`src/rtl/lightbike_pkg.sv`:
```
// Shared lightbike encodings: per-player turn commands and heading directions,
// used by turn_input_latch and game_data alike.
package lightbike_pkg;

  typedef enum logic [1:0] {
    TURN_NONE  = 2'b00,
    TURN_RIGHT = 2'b01,
    TURN_LEFT  = 2'b10
  } turn_e;

  typedef enum logic [1:0] {
    DIR_UP    = 2'b00,
    DIR_RIGHT = 2'b01,
    DIR_DOWN  = 2'b10,
    DIR_LEFT  = 2'b11
  } dir_e;

  // Press pair {left, right} maps straight onto the turn encoding; both or neither is no turn.
  function automatic turn_e press_to_turn(input logic [1:0] press);
    case (press)
      2'b01:   return TURN_RIGHT;
      2'b10:   return TURN_LEFT;
      default: return TURN_NONE;
    endcase
  endfunction

endpackage

```
`src/rtl/turn_input_latch_if.sv`:
```
// Keyboard-to-game turn command bus: held keys and tick strobes in, per-window turns out.
interface turn_input_latch_if #(
  parameter int unsigned NUM_PLAYERS = 3
);
  logic                       game_tick;
  logic                       run_game;
  logic [2*NUM_PLAYERS-1:0]   key_down;
  logic [2*NUM_PLAYERS-1:0]   turn;
  logic                       turn_dropped;

  modport master (
    output game_tick, run_game, key_down,
    input  turn, turn_dropped
  );

  modport slave (
    input  game_tick, run_game, key_down,
    output turn, turn_dropped
  );
endinterface

```
`src/rtl/turn_slot.sv`:
```
// Per-player pending turn storage: single slot, or a 2-entry FIFO when
// TURN_QUEUE_EN is defined.
module turn_slot
  import lightbike_pkg::*;
(
  input  logic       CLOCK_50,
  input  logic       reset_n,
  input  logic       flush,
  input  logic       pop,
  input  logic [1:0] press,
  output turn_e      head,
  output logic       dropped
);

  turn_e req;
  logic  cancel;

  assign req    = press_to_turn(press);
  assign cancel = &press;

`ifdef TURN_QUEUE_EN
  turn_e q0, q1, q0_n, q1_n, s0, s1;

  // Pop is applied first so a push in the tick cycle sees the shifted queue.
  always_comb begin
    s0      = q0;
    s1      = q1;
    dropped = 1'b0;
    if (pop) begin
      s0 = q1;
      s1 = TURN_NONE;
    end
    q0_n = s0;
    q1_n = s1;
    if (cancel) begin
      dropped = 1'b1;
    end else if (req != TURN_NONE) begin
      if (s0 == TURN_NONE)      q0_n = req;
      else if (s1 == TURN_NONE) q1_n = req;
      else                      dropped = 1'b1;
    end
  end

  always_ff @(posedge CLOCK_50) begin
    if (!reset_n || flush) begin
      q0 <= TURN_NONE;
      q1 <= TURN_NONE;
    end else begin
      q0 <= q0_n;
      q1 <= q1_n;
    end
  end

  assign head = q0;
`else
  turn_e slot, slot_n, base;

  always_comb begin
    base    = pop ? TURN_NONE : slot;
    slot_n  = base;
    dropped = 1'b0;
    if (cancel) begin
      dropped = 1'b1;
    end else if (req != TURN_NONE) begin
      if (base == TURN_NONE) slot_n  = req;
      else                   dropped = 1'b1;
    end
  end

  always_ff @(posedge CLOCK_50) begin
    if (!reset_n || flush) slot <= TURN_NONE;
    else                   slot <= slot_n;
  end

  assign head = slot;
`endif

endmodule

```
`src/rtl/turn_input_latch.sv`:
```
// Converts held-key levels into one-shot per-player turns, latched once per game tick.
// Optional macro TURN_QUEUE_EN turns each player slot into a 2-entry FIFO.
module turn_input_latch
  import lightbike_pkg::*;
#(
  parameter int unsigned NUM_PLAYERS = 3
) (
  input  logic              CLOCK_50,
  input  logic              reset_n,
  turn_input_latch_if.slave bus
);

  localparam int unsigned W = 2 * NUM_PLAYERS;

  logic [W-1:0]           key_prev;
  logic [W-1:0]           press;
  logic [W-1:0]           heads;
  logic [NUM_PLAYERS-1:0] drops;
  logic                   pop;
  logic                   flush;

  // key_prev tracks in reset and while idle so held keys never count as presses.
  always_ff @(posedge CLOCK_50) begin
    key_prev <= bus.key_down;
  end

  assign press = bus.run_game ? (bus.key_down & ~key_prev) : '0;
  assign pop   = bus.game_tick & bus.run_game;
  assign flush = ~bus.run_game;

  for (genvar p = 0; p < NUM_PLAYERS; p++) begin : g_slot
    turn_slot u_slot (
      .CLOCK_50 (CLOCK_50),
      .reset_n  (reset_n),
      .flush    (flush),
      .pop      (pop),
      .press    (press[2*p+1:2*p]),
      .head     (heads[2*p+1:2*p]),
      .dropped  (drops[p])
    );
  end

  always_ff @(posedge CLOCK_50) begin
    if (!reset_n) begin
      bus.turn         <= '0;
      bus.turn_dropped <= 1'b0;
    end else begin
      bus.turn_dropped <= |drops;
      if (!bus.run_game)     bus.turn <= '0;
      else if (bus.game_tick) bus.turn <= heads;
    end
  end

endmodule

```
`src/flat_wrapper.sv`:
```
// flat-port wrapper written by rule: the top's interface ports become plain ports
module turn_input_latch_flat import lightbike_pkg::*;
#(
  parameter int unsigned NUM_PLAYERS = 3
)
  (CLOCK_50, reset_n, bus_game_tick, bus_run_game, bus_key_down, bus_turn, bus_turn_dropped);
  turn_input_latch_if #(.NUM_PLAYERS(NUM_PLAYERS)) bus_i ();
  input  logic CLOCK_50;
  input  logic reset_n;
  input wire logic [$bits(bus_i.game_tick)-1:0] bus_game_tick;
  input wire logic [$bits(bus_i.run_game)-1:0] bus_run_game;
  input wire logic [$bits(bus_i.key_down)-1:0] bus_key_down;
  output wire logic [$bits(bus_i.turn)-1:0] bus_turn;
  output wire logic [$bits(bus_i.turn_dropped)-1:0] bus_turn_dropped;
  assign bus_i.game_tick = bus_game_tick;
  assign bus_i.run_game = bus_run_game;
  assign bus_i.key_down = bus_key_down;
  assign bus_turn = bus_i.turn;
  assign bus_turn_dropped = bus_i.turn_dropped;
  turn_input_latch #(.NUM_PLAYERS(NUM_PLAYERS)) u_core (.CLOCK_50(CLOCK_50), .reset_n(reset_n), .bus(bus_i));
endmodule
```
`config.mk`:
```
export PLATFORM = asap7
export DESIGN_NAME = turn_input_latch_flat
export DESIGN_NICKNAME = d
export VERILOG_FILES = /design/src/rtl/lightbike_pkg.sv /design/src/rtl/turn_input_latch_if.sv /design/src/rtl/turn_slot.sv /design/src/rtl/turn_input_latch.sv /design/src/flat_wrapper.sv
export SDC_FILE = /design/constraint.sdc
export NUM_CORES = 1
export LEC_CHECK = 0
export BUFFER_PORTS_ARGS = -buffer_cell BUFx2_ASAP7_75t_R
export CORE_MARGIN = 0.75
export CORE_UTILIZATION = 35
export CORNER = WC
export DETAILED_ROUTE_END_ITERATION = 7
export GPL_ROUTABILITY_DRIVEN = 0
export MAX_ROUTING_LAYER = M5
export PLACE_DENSITY = 0.6
export SYNTH_ARGS = -nofsm -noshare
export SYNTH_HDL_FRONTEND = slang
export SYNTH_HIERARCHICAL = 1
export SYNTH_MINIMUM_KEEP_SIZE = 0
export SYNTH_SLANG_ARGS = --single-unit
```
`constraint.sdc`:
```
# times in ps, capacitances in fF
create_clock -name CLOCK_50 -period 380 [get_ports CLOCK_50]
set_clock_uncertainty 15 [all_clocks]
set_input_delay 76 -clock CLOCK_50 [delete_from_list [all_inputs] [get_ports CLOCK_50]]
set_output_delay 76 -clock CLOCK_50 [all_outputs]
set_load 1 [all_outputs]
```
After elaboration in Yosys (flattened, before gate mapping):

Index checks and enable logic that the tools add are counted.

* equal/unequal tests: 6
* mux-type cells: 25
* bitwise gates (word level): 4
* reductions and logical operators: 13

Operator list (number)
* $mux 2: 12
* $pmux 2 s2: 3
* $mux 1: 9
* $reduce_and 2->1: 4
* $and 6x6->6: 1
* $eq 2x1->1 const B: 3
* $eq 2x2->1 const B: 3
* $logic_not 2->1: 3
* $mux 6: 1
* $not 6->6: 1
* $reduce_bool 2->1: 3
* $reduce_or 3->1: 1
* $and 1x1->1: 1
* $logic_not 1->1: 1
* $logic_or 1x1->1: 1
* $not 1->1: 1

* bits in registers: 19
* word-level logic and storage cells: 54

Logic depth before layout (Yosys ltp):

Gate-level depths: netlist (run 1).

* depth after elaboration: 9
* depth in mapped cells: 7
* depth with buffers taken out: 6

Cells and area by module:

Netlist (run 1), hierarchy kept.

By module, submodules not included
* turn_input_latch: instances 1, cells an instance 51, area each 7.261 um2, seq. area each 3.791 um2
* turn_slot: instances 3, cells an instance 17, area each 2.041 um2, seq. area each 0.583 um2

Worst setup path after synthesis (run 1):

OpenSTA, ideal clock, no wires.

* path kind: input to register
* start point: input port bus_run_game
* end point: register u_core/bus.turn_dropped (netlist name)
* setup time: 28.0 ps
* arrival: 294.8 ps
* data required time: 337.0 ps
* path slack: 42.2 ps
* stages on the path: 6
* cell sequence: BUFx3 AND2x2 AO221x2 OAI21x1 OR3x1 AND2x2

* longest elaborated chain between the ends: 7
* elaborated cells between the ends (all ways): 33
* classes of those cells: eq/ne (6); mux (16); bitwise (1); reduce/logical (10)

Ends and longest elaborated chain
* start, declared: line flat_wrapper.sv:11 `input wire logic [$bits(bus_i.run_game)-1:0] bus_run_game;`
* $and 1x1->1: line turn_input_latch.sv:28 `assign pop = bus.game_tick & bus.run_game;`
* net u_core.pop: line turn_input_latch.sv:19 `logic pop;`
* $mux 2: line turn_slot.sv:59 `base = pop ? TURN_NONE : slot;`
* $logic_not 2->1: line turn_slot.sv:65 `if (base == TURN_NONE) slot_n = req;`
* $mux 1: line turn_slot.sv:65
* $mux 1: line turn_slot.sv:64 `end else if (req != TURN_NONE) begin`
* $mux 1: line turn_slot.sv:62 `if (cancel) begin`
* net u_core.drops[2]: line turn_input_latch.sv:18 `logic [NUM_PLAYERS-1:0] drops;`
* $reduce_or 3->1: line turn_input_latch.sv:48 `bus.turn_dropped <= |drops;`

The timed path passes the listed nets, and every way through them passes these cells.
A chain may end at the register's enable or synchronous reset.

Worst setup path after layout (run 1):

* start point: register u_core/bus.turn[3] (netlist name)
* end point: output port bus_turn[3]

RTL lines
* end, declared: line flat_wrapper.sv:13 `output wire logic [$bits(bus_i.turn)-1:0] bus_turn;`

No word-level cell between the ends.

==> flow_summary.toml, run 1 <==
[yosys]
yosys_register_bits = 19
count_leader_synth = "DFFHQNx1_ASAP7_75t_R"
synth_area_leader_cell = "DFFHQNx1_ASAP7_75t_R"
ys.flop_type = "DFFHQNx1_ASAP7_75t_R"
yosys.area.top_type_share_pct = 41.4
mapped_avg_cell_area_um2 = 0.131
synth_commonest_cells = "19 x DFFHQNx1_ASAP7_75t_R, 17 x INVx1_ASAP7_75t_R, 12 x NOR2x1_ASAP7_75t_R, 12 x OA211x2_ASAP7_75t_R"
synthCells = 102
synthDistinctLibCells = 15
netlist_top_cells_area = "DFFHQNx1_ASAP7_75t_R 41%, OA211x2_ASAP7_75t_R 10%, NOR2x1_ASAP7_75t_R 7.8%"
post_synth_instance_area_um2 = 13.4
postSynth.asyncResetShare_pct = 0
synth.yosys.seq_area_share_pct = 41.4
mappedNetlistNets = 112
synthesis.yosys.warnings = 36

[run]
max_capacitance_violation_count = 0

[worst_setup_path]
timing.critical_path.cells = "INVx1 -> BUFx2"
worst-path-buf-inv = 2
critPathMaxFanout = 2
cp_launch_type = "register"
kind_of_capture_point_of_the_worst_setup_path = "primary output"
reg2reg_from = "u_core/key_prev[1]$_DFF_P_"
crit_slowest_cell = "DFFHQNx1_ASAP7_75t_R"
worst-endpoint-required_ps = 289
cp.arrival_ps = 212
ff2ff_setup_slack_ps = 83
worstSetupPathType = "register to primary output"
cpPeakStageDelay_ps = 95
reg2reg_depth = 6
regToRegEndpoint = "u_core/bus.turn_dropped$_SDFF_PN0_"
crit_path_leading_delay_family = "flip-flops"

[final_layout]
nets = 134
final_layout_size_suffix_gt1_share_pct = 52.8
antenna_cells = 0
instances_no_fill = 167
flow.area_growth_from_synthesis_pct = 17.2

[die]
floorplan.rows = 22
die_ht_um = 7.68
ioPinCount = 17
core_um2 = 36.6
die-width_um = 7.68
design.die.area_um2 = 59.0
start_util_pct = 36.6

[hold_path]
worstHoldPathType = "input port to register"
number_of_cells_on_the_worst_hold_path = 2
timing.hold.worst_endpoint = "u_core/key_prev[0]$_DFF_P_"
timing.hold.worst.start = "bus_key_down[0]"

[global_routing]
m4_usage_in_global_routing_pct = 2.30
grt_first_pass_wirelength_um = 308
grt_util_all_layers_pct = 5.46
use_m3_pct = 7.95
grt_use_m2_pct = 8.83
globalRoute.totalOverflow = 0
grt-busiest-layer = "M2"
grt_pass1_vias = 768
grt_start_max_net_pins = 13

[cts]
post-cts-setup-buffer-count = 0
cts-resized-gates = 0
clock_tree.htree_level_count = 1
cts_inserted_buffers = 3
cts_tree = "done"
root_buffer = "BUFx2_ASAP7_75t_R"
clkSinkCount = 19
cts.path.max_buffers = 2
worst_setup_hold_path_clk_slew_ps = 53
ctsHoldBuffers = 6
worst_skew_pair.late_latency_ps = 66

[power_and_ir_drop]
max-vdd-ir-drop_v = 0.00134
powerDensity_nw_per_um2 = 5470
leakage_uw = 0.212

[drt]
dr.first_iter.drc_count = 13
detail_route.drc_violations = 0
routed_wirelength_um = 175
first_pass_iters = 3
via_per_inst = 4.89
routed-via-count = 816
ant_nets = 0
routed_wire_length_per_instance_um = 1.05

[timing]
fin_crit_sh_pct = 79.8
max_freq_mhz = 3300
timing.setup.tns_ps = 0
min_period_ps = 303
timing_hold_violations_final = 0
slew_violations = 0
max-slew-margin-rel_pct = 73.5
setup_viol = 0
rsz_0062_raised_after_global_routing = "false"
max_slew.worst_pin.slew_ps = 84.9

[placement]
portBuffers = 16
post-dp-hpwl_um = 141
dpl.cell_count = 157

[status]
outcome = "complete, no violations"
## worst max-delay path by stage
stage                               startpoint                                  to  slack (ps)  depth (start not counted)
5_1_grt        u_core/bus.turn[0]$_SDFFE_PN0P_                         bus_turn[0]          63                          2
2_1_floorplan                     bus_run_game  u_core/bus.turn_dropped$_SDFF_PN0_          42                          6
3_5_place_dp                      bus_run_game  u_core/bus.turn_dropped$_SDFF_PN0_          30                          7
3_3_place_gp                      bus_run_game  u_core/bus.turn_dropped$_SDFF_PN0_          32                          7
6_report       u_core/bus.turn[3]$_SDFFE_PN0P_                         bus_turn[3]          77                          2
4_1_cts        u_core/bus.turn[4]$_SDFFE_PN0P_                         bus_turn[4]          74                          2
## area by class of cell
type                    instances  area (um^2)
clock buffers                   4        0.423
fillers                       174         20.9
inverters                      23         1.09
multi-input cells              52         5.53
flip-flops and latches         19         5.54
well taps                      44         1.28
repair buffers                 25         1.82
## sequential cells by signal (all words and copies together), names as in the netlist
register	cells
u_core/bus.turn	6
u_core/bus.turn_dropped	1
u_core/g_slot.u_slot/head	6
u_core/key_prev	6
## cells by family after synthesis
| group | Yosys count | share of synthesized area [%] |
|---|---|---|
| AO/OA/AOI/OAI | 24 | 21.2 |
| buffers and inverters | 31 | 17.3 |
| flip-flops | 19 | 41.4 |
| AND/OR/NAND/NOR | 28 | 20.0 |
## per-layer routing
metal,routed length (um),part of all wire (%)
M5,3,1.7
M7,0,0
M3,81,46
M2,77,44
M6,0,0
M4,12,6.9
## cells in the final DEF, fill, tap and decap left out, drive strengths merged
cell type and instances:
OAI21 3, AND3 6, NOR2 12, INV 23
OA21 6, DFFHQN 19, AND2 9, OA211 12
AO221 3, BUF 29, OR3 1
## through the flow
step	total power, uW	setup slack, ps	area, um^2	util (%)	hold slack (ps)
after floorplan	56.6	42.2	13.4	-	45.0
after global placement	57.8	31.8	14.8	40.6	72.0
after detailed placement	58.0	30.4	14.8	40.6	72.3
after CTS	86.4	74.4	15.7	42.9	16.4
after global routing	88.4	63.3	15.7	42.9	13.7
final	85.8	76.9	15.7	42.9	18.3
## where the power goes
| group | leakage [uW] | total (uW) | switching (uW) | internal [uW] |
|---|---|---|---|---|
| clock network | 0.00707 | 29.0 | 14.0 | 15.0 |
| registers | 0.0518 | 47.7 | 0.610 | 47.0 |
| logic | 0.153 | 9.13 | 4.48 | 4.50 |
| total | 0.212 | 85.8 | 19.1 | 66.5 |
Power figures use the tool's default switching activity.
==> run 2: changes to the inputs <==
- clock period: 380 -> 280 ps (I/O delays scaled with it)
==> run 2 against run 1 <==
Net effect: the run now ends with negative setup slack unresolved; utilization increased by 6.1 points; sequential share of layout area decreased by 4.4 points; final area increased by 14%; clock power increased by 38%; combinational power increased by 77%; total power increased by 40%; largest power group unchanged.
==> flow_summary.toml, run 2 (synthesis gave the netlist of run 1 again) <==
[die]
die_ht_um = 7.68
floorplan.rows = 22
die-width_um = 7.68
core_um2 = 36.6
design.die.area_um2 = 59.0
start_util_pct = 36.6
ioPinCount = 17

[timing]
slew_violations = 0
timing_hold_violations_final = 0
min_period_ps = 296
max_slew.worst_pin.slew_ps = 84.6
rsz_0062_raised_after_global_routing = "true"
fin_crit_sh_pct = 106
fin_hold_ws_ps = 9.18
setup_slack_ps = -16.2
setup_viol = 7
max-slew-margin-rel_pct = 73.6
max_freq_mhz = 3380

[worst_setup_path]
timing.critical_path.cells = "AND3x1 -> INVx2 -> AO221x2 -> OAI21x1 -> OR3x1 -> AND2x2"
worst-path-buf-inv = 1
cp_launch_type = "register"
kind_of_capture_point_of_the_worst_setup_path = "register"
worstSetupPathType = "register to register"
critPathMaxFanout = 2
worst-endpoint-required_ps = 315
crit_slowest_cell = "DFFHQNx1_ASAP7_75t_R"
cp.arrival_ps = 332
cpPeakStageDelay_ps = 83
crit_path_leading_delay_family = "simple AND/OR/NAND/NOR gates"

[final_layout]
antenna_cells = 0
final_layout_size_suffix_gt1_share_pct = 62.7
final_common_cell = "BUFx2_ASAP7_75t_R"
finish.instance_area_um2 = 17.9
layout_common_cells = "43 x BUFx2_ASAP7_75t_R, 19 x DFFHQNx1_ASAP7_75t_R, 17 x INVx1_ASAP7_75t_R"
nets = 161
flow.area_growth_from_synthesis_pct = 33.9
post-route-util_pct = 49.0
instances_no_fill = 194

[drt]
routed_wire_length_per_instance_um = 1.06
detail_route.drc_violations = 0
routed-via-count = 895
via_per_inst = 4.61
routed_wirelength_um = 205
ant_nets = 0
first_pass_iters = 3
dr.first_iter.drc_count = 12

[cts]
clkSinkCount = 19
root_buffer = "BUFx2_ASAP7_75t_R"
cts.path.max_buffers = 2
worst_skew_pair.late_latency_ps = 68
cts_inserted_buffers = 3
worst_setup_hold_path_clk_slew_ps = 52
cts_tree = "done"
clock_tree.htree_level_count = 1

[power_and_ir_drop]
powerDensity_nw_per_um2 = 6730
power.clock.fraction_pct = 33.2
max-vdd-ir-drop_v = 0.00237
netSwitchingPower_uw = 27.3
sw_frac_of_total_pct = 22.7
pwr-share-comb_pct = 13.4
sequentialPowerShare_pct = 53.4
internal_power_uw = 92.9
leakage_uw = 0.261

[status]
outcome = "complete, but fails checks"
violations_in_the_final_reports = "negative setup slack"

[placement]
dpl.cell_count = 173
portBuffers = 16
detailed_place.area_um2 = 16.1
post-dp-hpwl_um = 169

[global_routing]
globalRoute.totalOverflow = 0
grt_pass1_vias = 960
grt_first_pass_wirelength_um = 362
grt_util_all_layers_pct = 6.32
grt_start_max_net_pins = 13

[hold_path]
worstHoldPathType = "input port to register"

[run]
max_capacitance_violation_count = 0
run 2: cell types whose count changed in the layout (fill, tap and decap cells not counted):
| cell | previous run | this run |
|---|---|---|
| AND3x2_ASAP7_75t_R | 0 | 2 |
| AND2x4_ASAP7_75t_R | 4 | 5 |
| BUFx3_ASAP7_75t_R | 0 | 12 |
| AND2x2_ASAP7_75t_R | 5 | 4 |
| BUFx2_ASAP7_75t_R | 28 | 43 |
| AND3x1_ASAP7_75t_R | 6 | 4 |
run 2: cell type report:
| cell class | instances | area (um^2) |
|---|---|---|
| timing repair buffer | 52 | 3.97 |
| clock buffer | 4 | 0.423 |
| inverter | 23 | 1.09 |
| sequential | 19 | 5.54 |
| multi-input combinational | 52 | 5.61 |
| tap | 44 | 1.28 |
| fill | 199 | 18.6 |
run 2: worst paths after layout:
kind / depth (start not counted) / startpoint / end / slack (ps)
hold / removal: 2 / reset_n / u_core/bus.turn_dropped$_SDFF_PN0_ / 9
setup / recovery: 6 / u_core/key_prev[4]$_DFF_P_ / u_core/bus.turn_dropped$_SDFF_PN0_ / -16
hold reg to reg: 3 / u_core/bus.turn[0]$_SDFFE_PN0P_ / u_core/bus.turn[0]$_SDFFE_PN0P_ / 114
setup reg to reg: 6 / u_core/key_prev[4]$_DFF_P_ / u_core/bus.turn_dropped$_SDFF_PN0_ / -16
run 2: power groups by stage:
stage	clock network [uW]	registers (uW)	logic [uW]
after floorplan	0	67.2	10.3
after detailed placement	0	67.0	13.9
after global placement	0	67.0	13.8
after CTS	40.6	64.4	16.1
final	40.0	64.3	16.2
after global routing	43.2	64.5	17.2
run 2: what timing repair did:
action / 4_1_cts / 5_1_grt
hold buffers: 10 / 0
endpoints found under the hold margin: 6 / 0
pin swaps: 11 / 7
setup buffers: 7 / 0
endpoints found under the setup margin: 13 / 14
gates resized for setup: 3 / 9
run 2: metal layers:
layer	routed length (um)	global-route usage [%]
M7	0	-
M6	0	-
M5	3	1.44
M4	14	2.37
M3	97	10.1
M2	89	9.59
run 2: metrics by stage:
stage | setup slack [ps] | power [uW] | setup TNS [ps]
after floorplan | -12.8 | 77.5 | -47.7
after global placement | -39.3 | 80.8 | -233
after detailed placement | -41.2 | 81.0 | -243
after CTS | -17.6 | 121 | -53.6
after global routing | -26.4 | 125 | -144
final | -16.2 | 121 | -51.6
